File: config.mk
export PLATFORM = ihp-sg13g2
export DESIGN_NAME = fpu_output_cvt_flat
export DESIGN_NICKNAME = d
export VERILOG_FILES = /design/src/rtl/fpu_output_cvt_if.sv /design/src/rtl/fpu_output_cvt.sv /design/src/flat_wrapper.sv
export SDC_FILE = /design/constraint.sdc
export NUM_CORES = 1
export LEC_CHECK = 0
export ABC_AREA = 1
export BUFFER_PORTS_ARGS = -buffer_cell sg13g2_buf_4
export CAP_MARGIN = 20
export CORE_MARGIN = 35
export CORE_UTILIZATION = 50
export CTS_CLUSTER_DIAMETER = 30
export DETAILED_ROUTE_END_ITERATION = 12
export GPL_ROUTABILITY_DRIVEN = 0
export PLACE_DENSITY_LB_ADDON = 0.2
export SLEW_MARGIN = 20
export SYNTH_ARGS = -nofsm -noshare
export SYNTH_HDL_FRONTEND = slang
export SYNTH_SLANG_ARGS = --single-unit
File: constraint.sdc
create_clock -name clk -period 3 [get_ports clk]
set_input_delay 0.3 -clock clk [delete_from_list [all_inputs] [get_ports clk]]
set_output_delay 0.3 -clock clk [all_outputs]
set_load 0.05 [all_outputs]
File: src/rtl/fpu_output_cvt_if.sv
// FPU writeback bus: result in from the FPU, 32-bit register value out.
// master drives the FPU side and consumes the result; slave is the converter.
interface fpu_output_cvt_if;
  logic        in_valid;
  logic        in_ready;
  logic [1:0]  in_dst;
  logic [63:0] in_data;
  logic        out_valid;
  logic        out_ready;
  logic [31:0] out_data;
  logic        out_err;

  modport master (
    output in_valid, in_dst, in_data, out_ready,
    input  in_ready, out_valid, out_data, out_err
  );

  modport slave (
    input  in_valid, in_dst, in_data, out_ready,
    output in_ready, out_valid, out_data, out_err
  );
endinterface

File: src/rtl/fpu_output_cvt.sv
// Converts a signed Q15.48 FPU result to fp32 / u32 / i32 for the register write port.
// Latency: int/illegal/zero 1 cycle; fp32 2+(63-p) cycles for leading one at bit p (max 65).
// Backpressure: one conversion in flight; result held in DONE until out_ready, in_ready low meanwhile.
module fpu_output_cvt #(
  parameter int FRAC_BITS = 48,
  parameter int FP_BIAS   = 127
) (
  input logic               clk,
  input logic               rst_n,
  fpu_output_cvt_if.slave   bus
);
  localparam int         INT_BITS = 64 - FRAC_BITS;
  localparam logic [7:0] EXP_INIT = 8'(FP_BIAS + 63 - FRAC_BITS);

  typedef enum logic [1:0] {IDLE, NORM, DONE} state_t;

  state_t      state;
  logic [63:0] mag;
  logic [7:0]  exp_q;
  logic        sign_q;
  logic [31:0] data_q;
  logic        err_q;

  logic                sign_in;
  logic [63:0]         mag_in;
  logic [INT_BITS-1:0] int_part;
  logic                frac_nz;
  logic [31:0]         conv_data;
  logic                conv_err;

  assign sign_in  = bus.in_data[63];
  assign mag_in   = sign_in ? (~bus.in_data + 64'd1) : bus.in_data;
  assign int_part = bus.in_data[63:FRAC_BITS];
  assign frac_nz  = |bus.in_data[FRAC_BITS-1:0];

  // Integer destinations resolve in one step; fp32 goes through NORM instead.
  always_comb begin
    conv_data = 32'd0;
    conv_err  = 1'b0;
    case (bus.in_dst)
      2'b01:   conv_data = sign_in ? 32'd0 : {{(32-INT_BITS){1'b0}}, int_part};
      2'b10:   conv_data = {{(32-INT_BITS){int_part[INT_BITS-1]}}, int_part}
                           + {31'd0, sign_in & frac_nz};
      2'b11:   conv_err  = 1'b1;
      default: conv_data = 32'd0;
    endcase
  end

  always_ff @(posedge clk or negedge rst_n) begin
    if (!rst_n) begin
      state  <= IDLE;
      mag    <= 64'd0;
      exp_q  <= 8'd0;
      sign_q <= 1'b0;
      data_q <= 32'd0;
      err_q  <= 1'b0;
    end else begin
      case (state)
        IDLE: begin
          if (bus.in_valid) begin
            sign_q <= sign_in;
            if (bus.in_dst == 2'b00 && mag_in != 64'd0) begin
              mag   <= mag_in;
              exp_q <= EXP_INIT;
              state <= NORM;
            end else begin
              // Zero in fp32 drops the sign and packs as +0.
              data_q <= conv_data;
              err_q  <= conv_err;
              state  <= DONE;
            end
          end
        end
        NORM: begin
          if (mag[63]) begin
            data_q <= {sign_q, exp_q, mag[62:40]};
            err_q  <= 1'b0;
            state  <= DONE;
          end else begin
            mag   <= mag << 1;
            exp_q <= exp_q - 8'd1;
          end
        end
        DONE: begin
          if (bus.out_ready) state <= IDLE;
        end
        default: state <= IDLE;
      endcase
    end
  end

  assign bus.in_ready  = (state == IDLE);
  assign bus.out_valid = (state == DONE);
  assign bus.out_data  = data_q;
  assign bus.out_err   = err_q;
endmodule
File: src/flat_wrapper.sv
// flat-port wrapper written by rule: the top's interface ports become plain ports
module fpu_output_cvt_flat 
#(
  parameter int FRAC_BITS = 48,
  parameter int FP_BIAS   = 127
)
  (clk, rst_n, bus_in_valid, bus_in_dst, bus_in_data, bus_out_ready, bus_in_ready, bus_out_valid, bus_out_data, bus_out_err);
  fpu_output_cvt_if bus_i ();
  input logic clk;
  input logic rst_n;
  input wire logic [$bits(bus_i.in_valid)-1:0] bus_in_valid;
  input wire logic [$bits(bus_i.in_dst)-1:0] bus_in_dst;
  input wire logic [$bits(bus_i.in_data)-1:0] bus_in_data;
  input wire logic [$bits(bus_i.out_ready)-1:0] bus_out_ready;
  output wire logic [$bits(bus_i.in_ready)-1:0] bus_in_ready;
  output wire logic [$bits(bus_i.out_valid)-1:0] bus_out_valid;
  output wire logic [$bits(bus_i.out_data)-1:0] bus_out_data;
  output wire logic [$bits(bus_i.out_err)-1:0] bus_out_err;
  assign bus_i.in_valid = bus_in_valid;
  assign bus_i.in_dst = bus_in_dst;
  assign bus_i.in_data = bus_in_data;
  assign bus_i.out_ready = bus_out_ready;
  assign bus_in_ready = bus_i.in_ready;
  assign bus_out_valid = bus_i.out_valid;
  assign bus_out_data = bus_i.out_data;
  assign bus_out_err = bus_i.out_err;
  fpu_output_cvt #(.FRAC_BITS(FRAC_BITS), .FP_BIAS(FP_BIAS)) u_core (.clk(clk), .rst_n(rst_n), .bus(bus_i));
endmodule
==> results of run 1 <==
==> cell usage after synthesis (all sizes together) <==
cell type  instances  share of area, %
nor2b             15               1.1
xnor2             32               3.4
nand2            329                19
o21ai             86               5.8
nor4               2              0.16
dfrbpq           108                39
nor3              22               1.7
nand3             71               4.8
nand4             14               1.1
a22oi             20               1.6
xor2               8              0.86
nand3b             4              0.38
nor2              82               4.5
inv               87               3.6
buf               62               5.7
and2               3              0.22
nand2b            26               1.7
a21oi             67               4.5
==> per-layer routing <==
layer	track usage, %	vias to the layer above	part of all wire [%]
Metal3	11.51	196	42
Metal1	-	4022	-
Metal5	0	-	0
Metal4	0.07796	0	4.4
Metal2	18.23	3427	53
==> worst max-delay path, delay by kind of cell <==
kind	cells	cell delay, ps
AND/OR/NAND/NOR	15	1440
AO/OA/AOI/OAI	1	120
XOR/XNOR	1	90
buffers and inverters	17	1410
==> timing repair <==
action / 4_1_cts / 5_1_grt
pin swaps: 4 / 37
gates cloned: 0 / 0
setup endpoints to repair: 79 / 107
hold buffers: 0 / 0
setup buffers: 57 / 23
resized for setup: 3 / 165
hold endpoints to repair: 0 / 0
==> logic make-up (layout without fill, tap and decap cells) <==
logic type / after synthesis / after routing / share of synthesized area [%]
DFF: 108 / 108 / 39.23
buffers and inverters: 149 / 444 / 9.283
AOI/OAI and AO/OA: 173 / 173 / 11.90
and+or+nand+nor: 568 / 568 / 35.28
xor gates and xnor gates: 40 / 40 / 4.305
==> through the flow <==
stage	area, um2	instances	utilization, %
finish	18380	1333	70.51
floorplan	13700	1038	-
CTS	17100	1314	65.61
detailed placement	15900	1236	60.99
global route	18380	1333	70.51
global placement	15900	1236	60.99
==> registers in the layout, summed over array words and instances (netlist names) <==
register / flops
u_core.bus.out_data: 32
u_core.bus.out_err: 1
u_core.exp_q: 8
u_core.mag: 64
u_core.sign_q: 1
u_core.state: 2
==> where the power goes <==
group | total [mW] | internal (mW) | switching (mW)
sequential | 3.15 | 2.87 | 0.281
clock | 1.23 | 0.802 | 0.425
combinational | 3.85 | 1.91 | 1.94
total | 8.23 | 5.58 | 2.64
==> worst paths after layout <==
path,endpoint,depth (start not counted),slack [ps],startpoint
hold / removal,u_core.bus.out_err,3,210,bus_in_dst[1]
setup reg to reg,u_core.mag[21],10,1000,u_core.state[0]
max in group asynchronous,u_core.bus.out_data[3],4,2020,rst_n
hold reg to reg,u_core.bus.out_data[7],2,290,u_core.bus.out_data[7]
setup / recovery,u_core.mag[55],34,-180,bus_in_data[1]
min in group asynchronous,u_core.mag[14],1,230,rst_n
==> area by class of cell <==
cell class	count	area (um2)
repair buffers	336	4438
fillers	1261	7686
inverters	87	502.6
flip-flops and latches	108	5291
clock inverters	4	21.77
multi-input cells	781	7374
clock buffers	17	749.3
==> results.txt, run 1 <==
----------------------------------------------------
[Global routing]
  Antenna violations before repair ... 0
  GRT Total Usage ... 7.284%
  Largest net degree at the start of global routing ... 17
  First-pass GRT wire length ... 47.50 mm
  Number of global-route vias before repair ... 7337
  Total congestion overflow after global routing ... 0

[CTS]
  CTS tree ... built
  CTS sink cnt ... 108
  Number of buffers created by CTS ... 17
  Clock tree buffer depth ... 2
  Clock transition time at the flip-flop clock pins of the worst setup and hold paths ... 30 ps
  CTS root buf ... sg13g2_buf_8
  H-tree depth ... 4
  Worst-skew pair later-pin latency ... 300 ps

[STA]
  Max-slew violation total from the final report ... 0
  Slew at the pin closest to its max-slew limit ... 565.1 ps
  Rel. slew slack ... 77.46%
  Post-Route Setup TNS ... -11950 ps
  Max-fanout violation count ... 1
  Largest clock skew in the final design ... 12.51 ps
  Share of the clock period used by the worst path ... 106.1%
  Endpoints failing setup ... 105
  Peak Freq ... 0.3143 GHz
  Number of hold violations in the final report ... 0
  Clock period minus final worst setup slack ... 3182 ps
  Hold Slack ... 213.7 ps
  Setup ws final ... -181.6 ps
  RSZ-0062 raised after global routing ... true

[Detailed routing]
  Routed len/inst ... 24.27 um
  Routed Metal3 length ... 13.62 mm
  Number of design rule violations left after detail routing ... 0
  Initial detailed-routing violation count ... 434
  Routed Metal4 length ... 1.423 mm
  Metal2 routed wirelength after detailed routing ... 17.30 mm
  Total via count in the routed design ... 7645
  Post-detailed-route via-to-cell ratio ... 5.735
  Final antenna-violating net count ... 0
  Pre-Repair DR Iteration Count ... 4
  Sum of routed wire length over all layers ... 32.35 mm

[Die]
  Number of rows created at floorplan ... 42
  Number of placed I/O pins ... 105
  Well-tap cell count ... 0
  Core area ... 26060 um2
  Initial cell density of the core ... 51.75%
  Area of the die ... 54870 um2
  Floorplan die height ... 234.2 um
  Overall die width ... 234.2 um

[Critical path]
  Crit path required time ... 3190 ps
  Critical path capture point type ... flip-flop
  Startpoint type of the worst setup path ... input port
  Setup CP Type ... input port to flip-flop
  Largest stage delay on the critical path ... 150 ps
  Worst EP arrival ... 3370 ps
  Critical-path top delay cell ... sg13g2_nand4_1
  Cell mode on critical path ... sg13g2_buf_1
  Highest net fanout along the worst path ... 5

[Power]
  Pwr dens ... 447.7 nW/um2
  Static leakage ... 633.5 nW
  Total power ... 8.228 mW
  Peak ir drop on the vdd network ... 8.416 mV

[Min path]
  Class of the tightest hold or removal check ... input port to flip-flop

[Yosys]
  Number of warnings reported in the yosys synthesis log ... 1
  Number of register bits inferred by synthesis ... 108
  Cells after Synth ... 1038
  Average cell area after synthesis ... 12.99 um2
  Share of the yosys chip area belonging to registers ... 39.23%
  Number of different library cells in the post-synthesis netlist ... 29
  Number of nets in the synthesized netlist ... 1108
  Total standard cell area after synthesis ... 13490 um2

[Finish]
  Leading cell types in the layout, fill and taps excluded ... sg13g2_nand2_1, sg13g2_buf_1, sg13g2_nand2_2
  Post-layout net count ... 1401
  Final antenna diode count ... 0
  Most common cell after layout, fill and taps aside ... sg13g2_nand2_1
  Area Overhead vs Synth ... 36.26%
  Share of post-route cells with drive strength above 1 ... 28.28%

[Placement]
  DP HPWL ... 24.35 mm
  Pre-CTS setup slack ... -379.6 ps
  I/O Buffers ... 104

[Status]
  Violations in the final reports ... max-fanout violations, negative setup slack
  Status ... finished, violations left

[Run]
  Number of max-capacitance violations reported ... 0

----------------------------------------------------
Note: power is estimated with default switching activity, not from simulation.
==> inputs of run 2 (changes only) <==
==> constraint.sdc (replaced) <==
create_clock -name clk -period 3.1 [get_ports clk]
set_input_delay 0.31 -clock clk [delete_from_list [all_inputs] [get_ports clk]]
set_output_delay 0.31 -clock clk [all_outputs]
set_load 0.05 [all_outputs]
==> run 2 against run 1 <==
  * Combinational power increased by 1%
  * Wire length decreased by 0.19%
  * Clock-buffer cell count unchanged
  * Critical endpoint is now u_core.mag[23]
  * Power decreased by 0.92%
  * Die area unchanged
  * Flip-flop and latch count unchanged
  * The run still ends with max-fanout violations, negative setup slack unresolved
  * Highest routed layer is now Metal5
  * Hold slack improved by 5.3 ps
  * Setup slack improved by 140 ps
  * First-iteration DRC count decreased by 11%
  * Design area decreased by 1.8%
  * Global-route usage decreased by 0.068 points
  * Critical path depth increased by 3
==> results.txt, run 2 (synthesized netlist as in run 1, its figures left out) <==
----------------------------------------------------
[Die]
  Area of the die ... 54870 um2 (unchanged)
  Overall die width ... 234.2 um (unchanged)
  Floorplan die height ... 234.2 um (unchanged)
  Core area ... 26060 um2 (unchanged)
  Number of rows created at floorplan ... 42 (unchanged)
  Initial cell density of the core ... 51.75% (unchanged)
  Well-tap cell count ... 0 (unchanged)
  Number of placed I/O pins ... 105 (unchanged)

[Detailed routing]
  Top sig layer ... Metal5 (was Metal4)
  Final antenna-violating net count ... 0 (unchanged)
  Post-detailed-route via-to-cell ratio ... 5.899 (was 5.735)
  Number of design rule violations left after detail routing ... 0 (unchanged)
  Metal2 routed wirelength after detailed routing ... 17.11 mm (was 17.30 mm)
  Pre-Repair DR Iteration Count ... 5 (was 4)
  Routed len/inst ... 25.11 um (was 24.27 um)
  Sum of routed wire length over all layers ... 32.29 mm (was 32.35 mm)
  Total via count in the routed design ... 7586 (was 7645)
  Routed Metal3 length ... 13.63 mm (was 13.62 mm)
  Initial detailed-routing violation count ... 386 (was 434)
  Routed Metal4 length ... 1.518 mm (was 1.423 mm)

[STA]
  Slew at the pin closest to its max-slew limit ... 444.2 ps (was 565.1 ps)
  Share of the clock period used by the worst path ... 101.3%
  RSZ-0062 raised after global routing ... true (unchanged)
  Endpoints failing setup ... 11 (was 105)
  Peak Freq ... 0.3184 GHz
  Clock period minus final worst setup slack ... 3141 ps
  Number of hold violations in the final report ... 0 (unchanged)
  Max-slew violation total from the final report ... 0 (unchanged)
  Rel. slew slack ... 82.29% (was 77.46%)
  Setup ws final ... -40.98 ps (was -181.6 ps)
  Max-fanout violation count ... 1 (unchanged)
  Largest clock skew in the final design ... 3.391 ps (was 12.51 ps)
  Post-Route Setup TNS ... -209.4 ps (was -11950 ps)

[CTS]
  H-tree depth ... 4 (unchanged)
  Clock transition time at the flip-flop clock pins of the worst setup and hold paths ... 30 ps (about the same)
  Worst-skew pair later-pin latency ... 300 ps (about the same)
  CTS root buf ... sg13g2_buf_8 (unchanged)
  Number of buffers created by CTS ... 17 (unchanged)
  CTS sink cnt ... 108 (unchanged)
  Cts-stage hold buffer count ... 0 (unchanged)
  CTS tree ... built (unchanged)
  Clock tree buffer depth ... 2 (unchanged)

[Critical path]
  Worst EP arrival ... 3330 ps (was 3370 ps)
  Critical path capture point type ... flip-flop (unchanged)
  Largest stage delay on the critical path ... 200 ps (was 150 ps)
  Setup CP Type ... input port to flip-flop (unchanged)
  Buf+Inv Stages, Crit Path ... 22 (was 17)
  Count of cells along the worst register-to-register path ... 11 (was 10)
  Critical-path top delay cell ... sg13g2_nand4_1 (unchanged)
  CP delay by family, top ... buffers and inverters (was simple AND/OR/NAND/NOR gates)
  Cell mode on critical path ... sg13g2_buf_1 (unchanged)
  Highest net fanout along the worst path ... 4 (was 5)
  Register-to-register setup slack ... 1000 ps (about the same)
  End of the worst register-to-register path ... u_core.mag[7] (was u_core.mag[21])
  Startpoint type of the worst setup path ... input port (unchanged)
  Crit path required time ... 3290 ps (was 3190 ps)
  RR Startpoint ... u_core.state[0] (unchanged)

[Finish]
  Utilization after layout ... 69.24% (was 70.51%)
  Sequential cell area in the final layout ... 5291 um2 (unchanged)
  Register containing the most flip-flops in the final layout ... u_core.mag (unchanged)
  Layout Cells excl Fill ... 1286 (was 1333)
  Final antenna diode count ... 0 (unchanged)
  Most common cell after layout, fill and taps aside ... sg13g2_nand2_1 (unchanged)
  Share of post-route cells with drive strength above 1 ... 27.53% (was 28.28%)
  Area taken by multi-input logic gates ... 7303 um2 (was 7374 um2)
  Number of filler instances in the final layout ... 1274 (was 1261)
  Post-layout net count ... 1354 (was 1401)
  Max FFs per register ... 64 (unchanged)
  Leading cell types in the layout, fill and taps excluded ... sg13g2_nand2_1, sg13g2_nand2_2, sg13g2_buf_1 (was sg13g2_nand2_1, sg13g2_buf_1, sg13g2_nand2_2)
  Area Overhead vs Synth ... 33.80% (was 36.26%)

[Min path]
  Class of the tightest hold or removal check ... input port to async pin (was input port to flip-flop)

[Power]
  Pwr dens ... 451.8 nW/um2 (was 447.7 nW/um2)
  Static leakage ... 657.8 nW (was 633.5 nW)
  Logic pwr share ... 47.9% (was 46.7%)
  Internal Pwr Total ... 5.556 mW (was 5.583 mW)
  Peak ir drop on the vdd network ... 7.560 mV (was 8.416 mV)
  Sw Share ... 31.84% (was 32.14%)
  Power share of the clock group ... 14.5% (was 14.9%)
  P_sw ... 2.595 mW (was 2.644 mW)
  Portion of total power attributed to sequential cells ... 37.6% (was 38.3%)
  Total power ... 8.152 mW (was 8.228 mW)

[Global routing]
  First-pass GRT wire length ... 46.52 mm (was 47.50 mm)
  Number of global-route vias before repair ... 7213 (was 7337)
  Largest net degree at the start of global routing ... 17 (unchanged)
  GRT Total Usage ... 7.216% (was 7.284%)
  Antenna violations before repair ... 0 (unchanged)
  Total congestion overflow after global routing ... 0 (unchanged)

[Run]
  Number of max-capacitance violations reported ... 0 (unchanged)

[Placement]
  Post-Place Cells ... 1233 (was 1236)
  I/O Buffers ... 104 (unchanged)
  Pre-CTS setup slack ... -175.0 ps (was -379.6 ps)
  DP HPWL ... 24.53 mm (was 24.35 mm)

[Status]
  Violations in the final reports ... max-fanout violations, negative setup slack (unchanged)
  Status ... finished, violations left (unchanged)

----------------------------------------------------
-- run 2: area by class of cell --
type,count,area share [%]
clock inverters,4,0.1207
repair buffers,289,23.16
inverters,87,2.775
flip-flops and latches,108,29.32
multi-input cells,781,40.47
clock buffers,17,4.153
-- run 2: metal layers --
metal	up-vias	GRT usage (%)
Metal2	3419	17.71
Metal4	2	0.2573
Metal3	238	11.53
Metal1	3927	-
Metal5	-	0
-- run 2: worst register-to-register path: stages (launching register included) --
cell	delay [ps]
sg13g2_dfrbpq_1	220
sg13g2_inv_1	50
sg13g2_nor2_1	190
sg13g2_inv_1	240
sg13g2_nor2_1	320
sg13g2_buf_1	290
sg13g2_buf_1	190
sg13g2_buf_1	210
sg13g2_nand2_1	110
sg13g2_o21ai_1	70
sg13g2_nand2_2	70
sg13g2_nand2_2	30
-- run 2: what timing repair did --
item,4_1_cts,5_1_grt
endpoints found under the setup margin,0,106
setup buffers,0,32
resized for setup,0,171
-- run 2: how the worst max path moves through the flow --
stage              startpoint                      end  slack (ps)  cells after the start
2_1_floorplan  bus_in_data[1]          u_core.exp_q[2]         -50                     29
3_3_place_gp   bus_in_data[1]  u_core.bus.out_data[24]        -100                     29
3_5_place_dp   bus_in_data[1]  u_core.bus.out_data[18]        -180                     29
4_1_cts        bus_in_data[1]           u_core.mag[27]         130                     29
5_1_grt        bus_in_data[1]           u_core.mag[23]        -300                     37
6_report       bus_in_data[1]           u_core.mag[23]         -40                     37
-- run 2: through the flow --
stage	instance area (um2)	hold slack, ps
6_report	18040	219.1
5_1_grt	18040	205.7
4_1_cts	16510	202.5
3_5_place_dp	15730	280.3
3_3_place_gp	15730	277.2
2_1_floorplan	13510	266.0
-- run 2: power groups by stage --
stage                     Clock (mW)  Sequential [mW]  Combinational, mW
after floorplan                    0             3.23               1.74
final                           1.18             3.07               3.90
after global placement             0             3.03               2.83
after global routing            1.25             3.12               4.19
after CTS                       1.19             3.03               2.90
after detailed placement           0             3.04               2.88
